## config.mk

```make
export PLATFORM = ihp-sg13g2
export DESIGN_NAME = ym_write_sched
export DESIGN_NICKNAME = d
export VERILOG_FILES = /design/src/rtl/spindash_pkg.sv /design/src/rtl/ym_cmd_fifo.sv /design/src/rtl/ym_write_sched.sv
export SDC_FILE = /design/constraint.sdc
export NUM_CORES = 1
export LEC_CHECK = 0
export BUFFER_PORTS_ARGS = -buffer_cell sg13g2_buf_4
export CORE_MARGIN = 20
export CORE_UTILIZATION = 62
export CTS_CLUSTER_DIAMETER = 200
export CTS_CLUSTER_SIZE = 5
export DETAILED_ROUTE_END_ITERATION = 6
export PLACE_DENSITY = 0.88
export REMOVE_ABC_BUFFERS = 1
export SYNTH_ARGS = -nofsm -noshare
export SYNTH_HDL_FRONTEND = slang
export SYNTH_SLANG_ARGS = --single-unit
```

## constraint.sdc

```tcl
create_clock -name clk -period 2.1 [get_ports clk]
set_input_delay 0.105 -clock clk [delete_from_list [all_inputs] [get_ports clk]]
set_output_delay 0.105 -clock clk [all_outputs]
set_load 0.1 [all_outputs]
```

## src/rtl/spindash_pkg.sv

```systemverilog
// Shared types and constants for the YM write scheduler.
package spindash_pkg;

  // Default busy windows, in cen ticks
  localparam int YM_ADDR_GAP       = 17;
  localparam int YM_DATA_GAP_LONG  = 83;
  localparam int YM_DATA_GAP_SHORT = 47;

  // Registers at or above this number take the short data gap
  localparam logic [7:0] YM_LONG_GAP_LIMIT = 8'hA0;

  typedef enum logic [1:0] {
    IDLE,
    SETUP,
    STROBE,
    HOLD
  } ym_state_e;

  typedef struct packed {
    logic [5:0] cs;
    logic [1:0] addr;
    logic [7:0] din;
  } ym_cmd_t;

  // Largest of the three gaps, used to size the busy counters
  function automatic int gap_max(input int a, input int b, input int c);
    int m;
    m = a;
    if (b > m) m = b;
    if (c > m) m = c;
    return m;
  endfunction

endpackage

```

## src/rtl/ym_cmd_fifo.sv

```systemverilog
// Command queue with first-word-fall-through head; depth is a power of two.
module ym_cmd_fifo
  import spindash_pkg::*;
#(
  parameter int DEPTH = 16
) (
  input  logic                     clk,
  input  logic                     rst,
  input  logic                     push,
  input  logic                     pop,
  input  ym_cmd_t                  wdata,
  output ym_cmd_t                  head,
  output logic                     full,
  output logic                     empty,
  output logic [$clog2(DEPTH):0]   level
);

  localparam int AW = $clog2(DEPTH);

  ym_cmd_t       mem [DEPTH];
  logic [AW-1:0] wr_ptr;
  logic [AW-1:0] rd_ptr;
  logic [AW:0]   count;
  logic          do_push;
  logic          do_pop;

  assign full    = (count == (AW+1)'(DEPTH));
  assign empty   = (count == '0);
  assign do_push = push && !full;
  assign do_pop  = pop && !empty;
  assign head    = mem[rd_ptr];
  assign level   = count;

  // Pointers and occupancy; pointers wrap naturally at the power-of-two depth
  always_ff @(posedge clk) begin
    if (rst) begin
      wr_ptr <= '0;
      rd_ptr <= '0;
      count  <= '0;
    end else begin
      if (do_push) wr_ptr <= wr_ptr + 1'b1;
      if (do_pop)  rd_ptr <= rd_ptr + 1'b1;
      case ({do_push, do_pop})
        2'b10:   count <= count + 1'b1;
        2'b01:   count <= count - 1'b1;
        default: count <= count;
      endcase
    end
  end

  // Entry storage; contents need no reset since occupancy gates every read
  always_ff @(posedge clk) begin
    if (do_push) mem[wr_ptr] <= wdata;
  end

endmodule

```

## src/rtl/ym_write_sched.sv

```systemverilog
// Replays queued host writes onto the shared YM bus, honouring each chip's busy window.
module ym_write_sched
  import spindash_pkg::*;
#(
  parameter int YM_COUNT       = 9,
  parameter int FIFO_DEPTH     = 16,
  parameter int ADDR_GAP       = YM_ADDR_GAP,
  parameter int DATA_GAP_LONG  = YM_DATA_GAP_LONG,
  parameter int DATA_GAP_SHORT = YM_DATA_GAP_SHORT
) (
  input  logic                          clk,
  input  logic                          rst,
  input  logic                          cen,
  input  logic                          in_valid,
  output logic                          in_ready,
  input  logic [5:0]                    in_cs,
  input  logic [1:0]                    in_addr,
  input  logic [7:0]                    in_din,
  output logic [5:0]                    cs,
  output logic [1:0]                    addr,
  output logic [7:0]                    din,
  output logic                          wr_n,
  output logic [$clog2(FIFO_DEPTH):0]   level,
  output logic                          drop,
  output logic                          idle
);

  localparam int MAX_GAP = gap_max(ADDR_GAP, DATA_GAP_LONG, DATA_GAP_SHORT);
  localparam int BW      = $clog2(MAX_GAP + 1);

  ym_state_e     state_q;
  ym_state_e     state_d;
  ym_cmd_t       head;
  ym_cmd_t       push_cmd;
  logic          full;
  logic          empty;
  logic          pop;
  logic          load_bus;
  logic          strobe_done;
  logic          head_valid;
  logic          head_busy;
  logic          any_busy;
  logic [5:0]    cs_q;
  logic [1:0]    addr_q;
  logic [7:0]    din_q;
  logic [7:0]    cur_reg;
  logic [BW-1:0] gap_val;
  logic [BW-1:0] busy [YM_COUNT];
  logic [7:0]    regl [YM_COUNT][2];

  assign push_cmd   = {in_cs, in_addr, in_din};
  assign in_ready   = !full;
  assign head_valid = (head.cs != 6'd0) && (head.cs <= 6'(YM_COUNT));

  ym_cmd_fifo #(.DEPTH(FIFO_DEPTH)) u_fifo (
    .clk   (clk),
    .rst   (rst),
    .push  (in_valid),
    .pop   (pop),
    .wdata (push_cmd),
    .head  (head),
    .full  (full),
    .empty (empty),
    .level (level)
  );

  // Per-chip lookups: head chip busy, latched register of the chip on the bus
  always_comb begin
    head_busy = 1'b0;
    any_busy  = 1'b0;
    cur_reg   = 8'h00;
    for (int i = 0; i < YM_COUNT; i++) begin
      if (head.cs == 6'(i + 1)) head_busy = (busy[i] != '0);
      if (cs_q == 6'(i + 1))    cur_reg   = regl[i][addr_q[1]];
      if (busy[i] != '0)        any_busy  = 1'b1;
    end
  end

  assign gap_val = !addr_q[0]                    ? BW'(ADDR_GAP)      :
                   (cur_reg < YM_LONG_GAP_LIMIT) ? BW'(DATA_GAP_LONG) :
                                                   BW'(DATA_GAP_SHORT);

  // State register
  always_ff @(posedge clk) begin
    if (rst) state_q <= IDLE;
    else     state_q <= state_d;
  end

  // Next state, queue pop and discard pulse
  always_comb begin
    state_d     = state_q;
    pop         = 1'b0;
    load_bus    = 1'b0;
    drop        = 1'b0;
    strobe_done = 1'b0;
    case (state_q)
      IDLE: begin
        if (!empty) begin
          if (!head_valid) begin
            pop  = 1'b1;
            drop = 1'b1;
          end else if (!head_busy) begin
            pop      = 1'b1;
            load_bus = 1'b1;
            state_d  = SETUP;
          end
        end
      end
      SETUP:   state_d = STROBE;
      STROBE: begin
        if (cen) begin
          strobe_done = 1'b1;
          state_d     = HOLD;
        end
      end
      HOLD:    state_d = IDLE;
      default: state_d = IDLE;
    endcase
  end

  // Bus registers: loaded on issue, chip select released when HOLD ends
  always_ff @(posedge clk) begin
    if (rst) begin
      cs_q   <= 6'd0;
      addr_q <= 2'd0;
      din_q  <= 8'h00;
    end else if (load_bus) begin
      cs_q   <= head.cs;
      addr_q <= head.addr;
      din_q  <= head.din;
    end else if (state_q == HOLD) begin
      cs_q   <= 6'd0;
    end
  end

  // Busy countdown per chip; a fresh load on strobe exit wins over the cen decrement
  always_ff @(posedge clk) begin
    if (rst) begin
      for (int i = 0; i < YM_COUNT; i++) busy[i] <= '0;
    end else begin
      for (int i = 0; i < YM_COUNT; i++) begin
        if (strobe_done && (cs_q == 6'(i + 1)))
          busy[i] <= gap_val;
        else if (cen && (busy[i] != '0))
          busy[i] <= busy[i] - 1'b1;
      end
    end
  end

  // Latched register number per chip and port, captured on address-write exit
  always_ff @(posedge clk) begin
    if (rst) begin
      for (int i = 0; i < YM_COUNT; i++) begin
        regl[i][0] <= 8'h00;
        regl[i][1] <= 8'h00;
      end
    end else begin
      for (int i = 0; i < YM_COUNT; i++) begin
        if (strobe_done && !addr_q[0] && (cs_q == 6'(i + 1)))
          regl[i][addr_q[1]] <= din_q;
      end
    end
  end

  assign cs   = cs_q;
  assign addr = addr_q;
  assign din  = din_q;
  assign wr_n = (state_q != STROBE);
  assign idle = empty && (state_q == IDLE) && !any_busy;

endmodule

```

### Word level (Yosys, flattened, before mapping)

Memories as Yosys holds them, arrays and structs flattened. A register that Yosys moved wholly into a read port is not among the register bits.
Cells that the tools add are included.

| cells by class | value |
|---|---|
| shifts and indexed selects | 0 |
| bitwise gates (word level) | 163 |
| div/mod/pow operators | 0 |
| reductions and logical operators | 53 |
| mux-type cells | 336 |
| multipliers | 0 |
| order comparisons | 4 |
| $add $sub $neg | 13 |
| equality and inequality tests | 29 |

Operators by type and width:

| kind | number |
|---|---|
| $mux 8 | 37 |
| $mux 1 | 259 |
| $or 1x1->1 | 162 |
| $mux 16 | 9 |
| $mux 7 | 20 |
| $reduce_bool 7->1 | 9 |
| $sub 7x1->7 const B | 9 |
| $eq 6x3->1 const B | 8 |
| $logic_and 1x1->1 | 34 |
| $eq 6x2->1 const B | 4 |
| $eq 6x4->1 const B | 4 |
| $eq 6x1->1 const B | 2 |
| $mux 6 | 2 |
| $ne 2x2->1 const B | 5 |
| $pmux 5 s2 | 1 |
| $add 4x1->4 const B | 2 |
| $demux 8 s1 | 1 |
| $lt 8x8->1 const B | 1 |
| $mux 2 | 4 |
| $mux 4 | 2 |
| $pmux 2 s4 | 1 |
| $eq 2x2->1 const B | 3 |
| $le 6x4->1 const B | 1 |
| $reduce_bool 6->1 | 1 |
| 12 further kinds | 17 |

| word-level totals | value |
|---|---|
| output and inout bits | 25 |
| RAM bits | 463 |
| input port bits | 20 |
| latch bits | 0 |
| memories kept | 3 |
| ROM bits | 0 |
| word-level logic and storage cells | 608 |
| bits in registers | 31 |

Memories:

| memory | words | bits a word | read ports | clocked after Yosys merged registers in | wr ports | RTL line | text |
|---|---|---|---|---|---|---|---|
| u_fifo.mem | 16 | 16 | 1 | 1 | 1 | ym_cmd_fifo.sv:20 | `ym_cmd_t mem [DEPTH];` |
| regl | 9 | 16 | 9 | 0 | 9 | ym_write_sched.sv:49 | `logic [7:0] regl [YM_COUNT][2];` |
| busy | 9 | 7 | 9 | 0 | 9 | ym_write_sched.sv:48 | `logic [BW-1:0] busy [YM_COUNT];` |

### Longest topological paths before layout

Gate-level depths: netlist of run 1.

| depth | value |
|---|---|
| depth in word-level cells | 18 |
| mapped depth | 14 |
| gate-level depth less buffers | 9 |

### Cells and area by module

Synthesis of run 1 repeated with hierarchy kept, for this count alone.

| second synthesis, totals | value |
|---|---|
| cell total of the unflattened synthesis | 1756 |
| area total of the unflattened synthesis | 37820.8 um^2 |

By module, submodules not included:

| module | times used | cells an instance | area each (um^2) | sequential area each (um^2) |
|---|---|---|---|---|
| ym_cmd_fifo | 1 | 843 | 23206.7 | 13373.9 |
| ym_write_sched | 1 | 913 | 14614.1 | 6515.5 |

### Worst setup path after synthesis of run 1

Ideal clock, no wire load.

| path | value |
|---|---|
| kind | reg-to-reg |
| start point | register u_fifo.count[0], in the netlist u_fifo.level[0] |
| end point | memory u_fifo.mem[15][10] in the netlist's numbering |
| setup slack | -0.406 ns |
| buffers on the path | 4 |
| arrival | 2.384 ns |
| cell stages (with the launch flop) | 11 |
| required time | 1.978 ns |
| path through | dfrbpq_1 > buf_8 > nor3_1 > nand3_1 > and2_1 > buf_2 > nand4_1 > or2_1 > buf_2 > buf_2 > mux2_1 |

| on the way | value |
|---|---|
| cells in the longest elaborated chain, start to end | 5 |

Ends and longest elaborated chain:

| what | RTL line | text |
|---|---|---|
| start: declaration | ym_cmd_fifo.sv:23 | `logic [AW:0] count;` |
| start signal: assignment | ym_cmd_fifo.sv:44 | `2'b10: count <= count + 1'b1;` |
| start signal: assignment | ym_cmd_fifo.sv:45 | `2'b01: count <= count - 1'b1;` |
| start signal: assignment | ym_cmd_fifo.sv:46 | `default: count <= count;` |
| $eq 5x5->1 | ym_cmd_fifo.sv:27 | `assign full = (count == (AW+1)'(DEPTH));` |
| $logic_not 1->1 | -- |  |
| named net in_ready | ym_write_sched.sv:15 | `output logic in_ready,` |
| $logic_and 1x1->1 | ym_cmd_fifo.sv:29 | `assign do_push = push && !full;` |
| $mux 1 | ym_cmd_fifo.sv:53 | `if (do_push) mem[wr_ptr] <= wdata;` |
| $mux 1 (not written as such) | ym_cmd_fifo.sv:53 |  |
| end: declaration | ym_cmd_fifo.sv:20 |  |

The timed path passes the listed nets, and every way through them passes these cells.

==> out/qor.csv, run 1 <==
metric,value,unit
r2r_cells,13,
ir_drop,0.02693,V
rows,64,
whs_endpoint,u_fifo.mem[14][2]$_DFFE_PP_,
io-pin-count,45,
insertion_delay,410,ps
worstPathArrival,2350,ps
drive_gt1_share,10.66,%
synth-warning-count,2,
dp_hpwl,49360,um
gp_congestion,0.4886,
cp_slowest_cell,dfrbpq_2,
final_cell_area,46080,um^2
path_buf_inv,5,
utilization,77.51,%
portBuffers,42,
clock-sinks,406,
required,2380,ps
area_growth,22.47,%
ys.flop_type,dfrbpq_1,
setup_tns,0,ps
maxCapViolCount,0,
fin_skew,13.47,ps
min_period,2065,ps
fill_cells,1964,
core,59450,um^2
grt_max_degree,17,
setup_viol,0,
clk_path_buf_depth,3,
viasPerCell,6.523,
outcome,finished with violations,
overflow,0,
syn_area,37630,um^2
ys_ff_latch,406,
criticalPathCategory,reg2reg,
hp-class,in2reg,
p_per_area,612.3,nW/um^2
first_iter_violations,1069,
synth.largest_area_cell,dfrbpq_1,
yosysMostFrequentCell,dfrbpq_1,
grt_pass1_wl,115100,um
drc_errors,0,
yosysSeqAreaShare,52.86,%
yosys-top-cells-count,"dfrbpq_1 (406), mux2_1 (337), buf_1 (102), o21ai_1 (97), nor2_1 (93)",
cp_common_cell,mux2_1,
insertedDiodeCount,0,
synth.area.top_cells,"dfrbpq_1 (53%), mux2_1 (16%), mux4_1 (6.9%)",
cp-end-kind,flop,
relSlewSlack,82.14,%
finalMaxSlewViolations,0,
ant_nets,0,
grt_setup_unrepaired,true,
htree_levels,4,
worst_pin_slew,447.9,ps
failed_checks,fanout limit,
first_pass_iters,5,
grt_use_total,12.02,%
cts_tree,done,
wire_per_inst,33.45,um
synth.distinct_cells,45,
die_w,286.4,um
cts_root_buf,buf_8,
reg2reg_slack,40,ps
fp.dieH,286.4,um
fin_crit_sh,98.31,%
routed_wl,77510,um
synth_area_per_cell,21.46,um^2
instances_no_fill,2317,
worst_setup_path_start_kind,flop,
path_delay_family,multiplexers,
leakagePower,1272,nW
grt_pass1_vias,15400,
whs_path_depth,3,
antenna_found_initial,0,
hold_viol,0,
path_clk_slew,20,ps
vias,15110,
dp_cells,2169,
synth_top_area_share,52.86,%
nWellTaps,0,
max_stage_delay,250,ps
crit_fanout,8,
cts_buffers,99,
drv_fanout,1,
min_from,in_din[2],
fmax,484.4,MHz
die_area,82000,um^2
initial_utilization,63.29,%
critical_path.cell_chain,"buf_1, mux4_1, inv_1, a221oi_1, buf_2, mux2_1, or3_1, buf_1, a21oi_2, nor2_2, buf_4, mux2_1, mux2_1",
synthesis.instances,1753,
postPlaceCellArea,40380,um^2
r2r-end,u_fifo.level[1]$_SDFFE_PP0P_,
layout.nets,2323,
-- metal layers --
| metal | global-route usage (%) | vias to the layer above | wire length, um |
|---|---|---|---|
| Metal1 | - | 7246 | - |
| Metal3 | 17.21 | 635 | 30330 |
| Metal5 | 0 | - | 15 |
| Metal2 | 31.61 | 7228 | 41970 |
| Metal4 | 0.8603 | 4 | 5200 |
-- through the flow --
step	hold WS, ps	power (mW)	worst slack (ps)
final	60.08	28.22	35.49
after global routing	41.36	28.94	-106.0
after CTS	21.83	27.90	-101.4
after detailed placement	290.9	16.97	-64.03
after global placement	283.3	16.79	67.85
after floorplan	157.7	15.64	-1475
-- flip-flops by register name (all words and copies together), names as in the netlist, named ones only --
name	cells
u_fifo.mem	256
busy	63
regl	54
din	8
u_fifo.level	5
cs	4
u_fifo.rd_ptr	4
u_fifo.wr_ptr	4
addr	2
state_q	2
-- tightest hold or removal path, cell delays in order --
cell and delay, ps:
buf_4 60, buf_1 130, mux2_1 130
-- area by class of cell --
class / instances / area, um^2 / area share [%]
tie cells: 408 / 2961 / 6.426
clock inverters: 1 / 5.443 / 0.01181
inverters: 30 / 183.3 / 0.3977
repair buffers: 250 / 2493 / 5.410
clock buffers: 114 / 5127 / 11.13
flip-flops and latches: 406 / 19900 / 43.18
multi-input cells: 1108 / 15420 / 33.45
-- report_power, final --
group / switching [mW] / internal (mW)
registers: 0.547 / 11.8
logic: 2.80 / 2.26
clock network: 3.04 / 7.78
total: 6.39 / 21.8
-- worst max-delay path by stage --
| stage | startpoint | end | slack, ps | depth (start not counted) |
|---|---|---|---|---|
| 2_1_floorplan | flop | addr[1]$_SDFFE_PP0P_ | -1480 | 9 |
| 3_3_place_gp | flop | din[1]$_SDFFE_PP0P_ | 70 | 12 |
| 3_5_place_dp | flop | din[5]$_SDFFE_PP0P_ | -60 | 12 |
| 4_1_cts | flop | drop | -100 | 10 |
| 5_1_grt | flop | din[7]$_SDFFE_PP0P_ | -110 | 12 |
| 6_report | flop | u_fifo.level[1]$_SDFFE_PP0P_ | 40 | 13 |
-- cells by family after synthesis --
| group | count (synthesis) | synth area share [%] |
|---|---|---|
| and+or+nand+nor | 462 | 11.14 |
| muxes | 407 | 23.24 |
| xor gates and xnor gates | 9 | 0.3472 |
| AOI/OAI and AO/OA | 230 | 5.996 |
| DFF | 406 | 52.86 |
| other | 2 | 0.03858 |
| buffers and inverters | 237 | 6.375 |
-- cells in the final DEF (no fill, tap or decap), types with 10 or more instances in the layout --
cell / n
tiehi: 406
dfrbpq_1: 402
mux2_1: 337
buf_1: 160
buf_16: 112
o21ai_1: 97
nor2_1: 92
nor2b_1: 77
nand2_1: 76
a21oi_1: 76
mux4_1: 68
and2_1: 51
buf_4: 48
inv_1: 26
nand3_1: 25
nand2b_1: 24
a22oi_1: 24
nor3_1: 22
buf_2: 18
a21o_1: 17
buf_8: 13
dlygate4sd3_1: 13
nor3_2: 11
nand3b_1: 11
or2_1: 10
a221oi_1: 10
-- what timing repair did --
action | 4_1_cts | 5_1_grt
hold buffers | 13 | 0
endpoints found under the setup margin | 27 | 143
endpoints found under the hold margin | 25 | 0
resized for setup | 9 | 34
pin swaps | 0 | 14
setup buffers | 0 | 20
Note: power is estimated with default switching activity, not from simulation.
==> run 2: changes to the inputs <==
SYNTH_HIERARCHICAL = 1   (was not set)
==> run 2 against run 1 <==
The run ends with fanout limit, setup timing unresolved; sequential cell count unchanged; routed wire length up 12%; sequential share of layout area down 0.81 points; die area up 0.45%; clock power about the same.
==> out/qor.csv, run 2 <==
metric,value,unit
clock-sinks,406,
path_clk_slew,20,ps
portBuffers,42,
fmax,437.4,MHz
post-place-ws,-163.7,ps
synth.largest_area_cell,dfrbpq_1,
vias,16360,
critical_path.cell_chain,"buf_16, buf_8, mux4_1, a22oi_1, nand2_2, nor3_2, nand3b_1, nand3_1, a221oi_1, buf_2, a21oi_2, buf_8, buf_8, nand3_1, a21oi_2, nand3b_1, a21oi_2",
nWellTaps,0,
r2r-end,u_fifo/rd_ptr[3]$_SDFFE_PP0P_,
antenna_found_initial,0,
dp_hpwl,52220,um
grt_max_degree,17,
leakagePower,1251,nW
io-pin-count,45,
dp_cells,2218,
setup_viol,28,
worst_pin_slew,446.6,ps
yosys-top-cells-count,"dfrbpq_1 (406), mux2_1 (322), buf_1 (96), o21ai_1 (92), nand2_1 (90)",
fill_cells,1883,
clk_path_buf_depth,3,
multi_input_area,15790,um^2
ys_ff_latch,406,
cts_buffers,99,
grt_use_total,13.49,%
first_iter_violations,1529,
fp.dieH,287.0,um
rows,64,
synthesis.instances,1756,
overflow,0,
hp-class,in2reg,
power,27.76,mW
cp_slowest_cell,dfrbpq_2,
top_register,u_fifo/mem,
wire_per_inst,36.67,um
synth_area_per_cell,21.54,um^2
failed_checks,"fanout limit, setup timing",
synth.area.top_cells,"dfrbpq_1 (53%), mux2_1 (15%), mux4_1 (6.5%)",
fin_crit_sh,108.9,%
drive_gt1_share,12.19,%
relSlewSlack,82.19,%
required,2380,ps
synth_top_area_share,52.59,%
ir_drop,0.009181,V
min_period,2286,ps
postPlaceCellArea,40970,um^2
fin_skew,20.65,ps
ant_nets,0,
die_area,82360,um^2
maxCapViolCount,0,
setup_tns,-2741,ps
area_growth,24.13,%
ff_latch_area,19890,um^2
drv_fanout,1,
min_from,in_addr[0],
r2r_cells,17,
grt_pass1_vias,16220,
worstPathArrival,2560,ps
final_cell_mix,"tiehi (406), dfrbpq_1 (404), mux2_1 (322)",
htree_levels,4,
crit_fanout,7,
grt_setup_unrepaired,true,
outcome,finished with violations,
core,59690,um^2
cts_tree,done,
whs_path_depth,3,
largest_reg_flops,256,
synth.distinct_cells,44,
insertion_delay,420,ps
yosysMostFrequentCell,dfrbpq_1,
whs_endpoint,u_fifo/mem[6][8]$_DFFE_PP_,
max_stage_delay,220,ps
synth-warning-count,5,
viasPerCell,6.900,
yosysSeqAreaShare,52.59,%
final_common_cell,tiehi,
worst_setup_path_start_kind,flop,
reg2reg_slack,-190,ps
ys.flop_type,dfrbpq_1,
layout.nets,2377,
fin_ws,-186.5,ps
criticalPathCategory,reg2reg,
drc_errors,0,
finalMaxSlewViolations,0,
instances_no_fill,2371,
hold_viol,0,
utilization,78.66,%
routed_wl,86950,um
syn_area,37820,um^2
holdWs,68.67,ps
cts_root_buf,buf_8,
first_pass_iters,5,
initial_utilization,63.37,%
insertedDiodeCount,0,
p_per_area,591.3,nW/um^2
gp_congestion,0.4956,
die_w,287.0,um
final_cell_area,46950,um^2
grt_pass1_wl,127100,um
cp-end-kind,flop,
reg_top3,"u_fifo/mem: 256 flops, busy: 63 flops, regl: 54 flops",
==> run 2: cell count changes after synthesis, moves of 11 or more <==
cell     previous run  this run
a22oi_1            24        57
nor2_1             93        73
nand2_2             3        14
a21oi_1            80        44
buf_2              63        43
mux2_1            337       322
a21o_1             17        29
nand3_1            25        43
and2_1             53        21
nand4_1             8        20
a21oi_2             2        18
==> run 2: critical path: cells and delay by family (launching register included) <==
kind            cells  cell delay (ps)
compound gates      5              510
buf+inv             5              460
simple gates        6              740
flops               1              220
mux                 1              220
==> run 2: logic make-up (layout without fill, tap and decap cells) <==
family / count (synthesis) / after routing / share of synthesized area [%]
AO/OA/AOI/OAI: 244 / 244 / 6.715
XOR/XNOR: 11 / 11 / 0.4222
buffers and inverters: 214 / 424 / 5.934
flip-flops: 406 / 406 / 52.59
multiplexers: 394 / 394 / 22.37
other: 3 / 408 / 0.05757
AND/OR/NAND/NOR: 484 / 484 / 11.92
==> run 2: routing by layer <==
layer	vias to the layer above	GRT usage [%]	wire length [um]
Metal1	7469	-	-
Metal2	7888	36.58	46970
Metal3	980	17.97	32040
Metal4	23	1.559	7842
Metal5	-	0	96
==> run 2: layout make-up <==
| class | instances | area share, % |
|---|---|---|
| Sequential cell | 406 | 42.37 |
| Timing Repair Buffer | 281 | 6.419 |
| Multi-Input combinational cell | 1133 | 33.64 |
| Clock inverter | 1 | 0.01159 |
| Tie cell | 408 | 6.307 |
| Clock buffer | 114 | 10.92 |
| Inverter | 28 | 0.3362 |
==> run 2: worst max-delay path by stage <==
stage	startpoint	to	cells past startpoint
global placement	flop	u_fifo/level[0]$_SDFFE_PP0P_	15
finish	flop	u_fifo/rd_ptr[3]$_SDFFE_PP0P_	17
global route	flop	flop	16
detailed placement	flop	u_fifo/level[4]$_SDFFE_PP0P_	14
floorplan	flop	cs[2]$_SDFFE_PP0P_	10
CTS	flop	u_fifo/level[0]$_SDFFE_PP0P_	15
==> run 2: where the power goes <==
part           total [mW]  switching (mW)  internal [mW]
Sequential           12.3           0.531           11.7
Clock                10.9            3.15           7.78
Combinational        4.55            2.50           2.06
Total                27.8            6.18           21.6
==> run 2: what timing repair did <==
| action | CTS | global route |
|---|---|---|
| pin swaps | 17 | 23 |
| hold endpoints to repair | 25 | 0 |
| endpoints found under the setup margin | 28 | 29 |
| gates resized for setup | 34 | 28 |
| setup buffers | 16 | 10 |
| hold buffers | 13 | 0 |
==> run 3: changes to the inputs <==
BUFFER_PORTS_ARGS = not set   (was -buffer_cell sg13g2_buf_4)
CORE_ASPECT_RATIO = 0.9   (was not set)
CORE_UTILIZATION = 63   (was 62)
DONT_BUFFER_PORTS = 1   (was not set)
PLACE_DENSITY = 0.89   (was 0.88)
==> run 3 against run 2 <==
The flow finishes with violations (hold timing, fanout limit, setup timing); non-clock buffer count up 29; die area down 1.3%; global-route usage is 0.37 points higher; final cell count is 1.3% higher; first-iteration DRC count is 24% higher; largest power group unchanged.
==> out/qor.csv, run 3 (synthesis results as in run 2) <==
metric,value,unit
outcome,finished with violations,
failed_checks,"hold timing, fanout limit, setup timing",
io-pin-count,45,
swShare,23.13,%
first_iter_violations,1897,
cp-end-kind,flop,
p_int,21.46,mW
fp.dieH,272.5,um
cp_slowest_cell,dfrbpq_1,
ff_latch_area,19890,um^2
top_register,u_fifo/mem,
instances_no_fill,2401,
cts_tree,done,
multi_input_area,15810,um^2
critical_path.cell_chain,"nor2b_1, buf_4, a22oi_1, nand2_2, buf_2, nor2b_1, a21oi_2, a221oi_1, a21oi_2, buf_8, nor2b_2, nand2_2, xor2_1, a221oi_1",
drv_fanout,2,
metal3_length,34970,um
nWellTaps,0,
final_cell_mix,"tiehi (406), dfrbpq_1 (404), mux2_1 (322)",
die_area,81270,um^2
hold_viol,11,
path_delay_family,compound AO/OA/AOI/OAI gates,
grt_pass1_wl,129700,um
power,27.91,mW
worst_setup_path_start_kind,flop,
overflow,0,
setup_viol,28,
hp-class,in2reg,
reg_top3,"u_fifo/mem: 256 flops, busy: 63 flops, regl: 54 flops",
postPlaceCellArea,40140,um^2
layout.nets,2406,
pwr-share-comb,16.1,%
grt_max_degree,102,
antenna_found_initial,1,
crit_fanout,7,
holdWs,-118.7,ps
drive_gt1_share,11.25,%
clock-sinks,406,
vias,17710,
maxCapViolCount,0,
rows,60,
largest_reg_flops,256,
grt_use_total,13.85,%
path_buf_inv,3,
relSlewSlack,60.22,%
path_clk_slew,20,ps
required,2360,ps
portBuffers,0,
first_pass_iters,5,
grt_setup_unrepaired,true,
final_cell_area,47540,um^2
min_period,2392,ps
grt_pass1_vias,16250,
fin_skew,16.08,ps
finalMaxSlewViolations,0,
fin_ws,-292.1,ps
post-place-ws,-291.2,ps
fin_crit_sh,113.9,%
seq_power_share,44.3,%
fill_cells,1687,
metal4RoutedLength,13750,um
criticalPathCategory,reg2reg,
core,58460,um^2
htree_levels,4,
gp_congestion,0.4786,
initial_utilization,64.70,%
viasPerCell,7.376,
die_w,298.3,um
worst_pin_slew,997.5,ps
cts_root_buf,buf_8,
routed_wl,98460,um
wire_per_inst,41.01,um
drc_errors,0,
dp_hpwl,50960,um
clk_path_buf_depth,3,
insertion_delay,420,ps
switchingPower,6.458,mW
cts_buffers,99,
dp_cells,2133,
ant_nets,0,
utilization,81.32,%
p_clk_share,39.6,%
max_stage_delay,270,ps
worstPathArrival,2650,ps
leakagePower,1162,nW
final_common_cell,tiehi,
area_growth,25.68,%
fmax,418.0,MHz
ir_drop,0.01193,V
p_per_area,587.2,nW/um^2
wl_metal2,49500,um
## run 3: metal layers
| layer | track usage, % | part of all wire (%) | up-vias |
|---|---|---|---|
| Metal5 | 0 | 0.25 | - |
| Metal4 | 1.617 | 14 | 25 |
| Metal3 | 18.18 | 36 | 1585 |
| Metal2 | 38.11 | 50 | 8582 |
| Metal1 | - | - | 7518 |
## run 3: final timing paths
kind	endpoint	depth (start not counted)	start	slack, ps
setup reg to reg	u_fifo/level[3]$_SDFFE_PP0P_	14	flop	-290
hold / removal	u_fifo/level[1]$_SDFFE_PP0P_	2	in_valid	-120
hold reg to reg	busy[6][6]$_SDFFCE_PN0P_	2	busy[6][6]$_SDFFCE_PN0P_	310
setup / recovery	u_fifo/level[3]$_SDFFE_PP0P_	14	flop	-290
## run 3: power groups by stage
stage / Sequential (mW) / Clock (mW) / Combinational [mW]
after global placement: 12.3 / 0 / 3.53
final: 12.4 / 11.1 / 4.49
after global routing: 12.4 / 11.3 / 4.74
after CTS: 12.3 / 10.8 / 4.05
after detailed placement: 12.3 / 0 / 3.68
after floorplan: 12.4 / 0 / 2.71
## run 3: worst reg2reg max path, stage by stage (launching register included)
cell and delay (ps):
dfrbpq_1 270, nor2b_1 190, buf_4 170, a22oi_1 120
nand2_2 120, buf_2 130, nor2b_1 140, a21oi_2 100
a221oi_1 250, a21oi_2 150, buf_8 120, nor2b_2 100
nand2_2 70, xor2_1 110, a221oi_1 200
## run 3: cell type report
cell class | instances | area share (%)
diodes | 1 | 0.01145
clock buffers | 114 | 10.79
clock inverters | 1 | 0.01145
inverters | 28 | 0.3321
multi-input cells | 1133 | 33.26
flip-flops and latches | 406 | 41.85
tie cells | 408 | 6.229
repair buffers | 310 | 7.527
## run 3: what timing repair did
action / CTS / global route
endpoints found under the setup margin: 27 / 52
hold buffers: 79 / 3
setup buffers: 14 / 21
pin swaps: 13 / 20
cloned: 0 / 0
endpoints found under the hold margin: 360 / 28
gates resized for setup: 36 / 26
## run 3: through the flow
step                hold WS, ps  setup TNS [ps]
floorplan                 154.9          -48800
finish                   -118.7           -4863
global route             -130.5           -6836
detailed placement        243.2           -3210
global placement          243.0          -637.1
CTS                      -191.2          -7.445
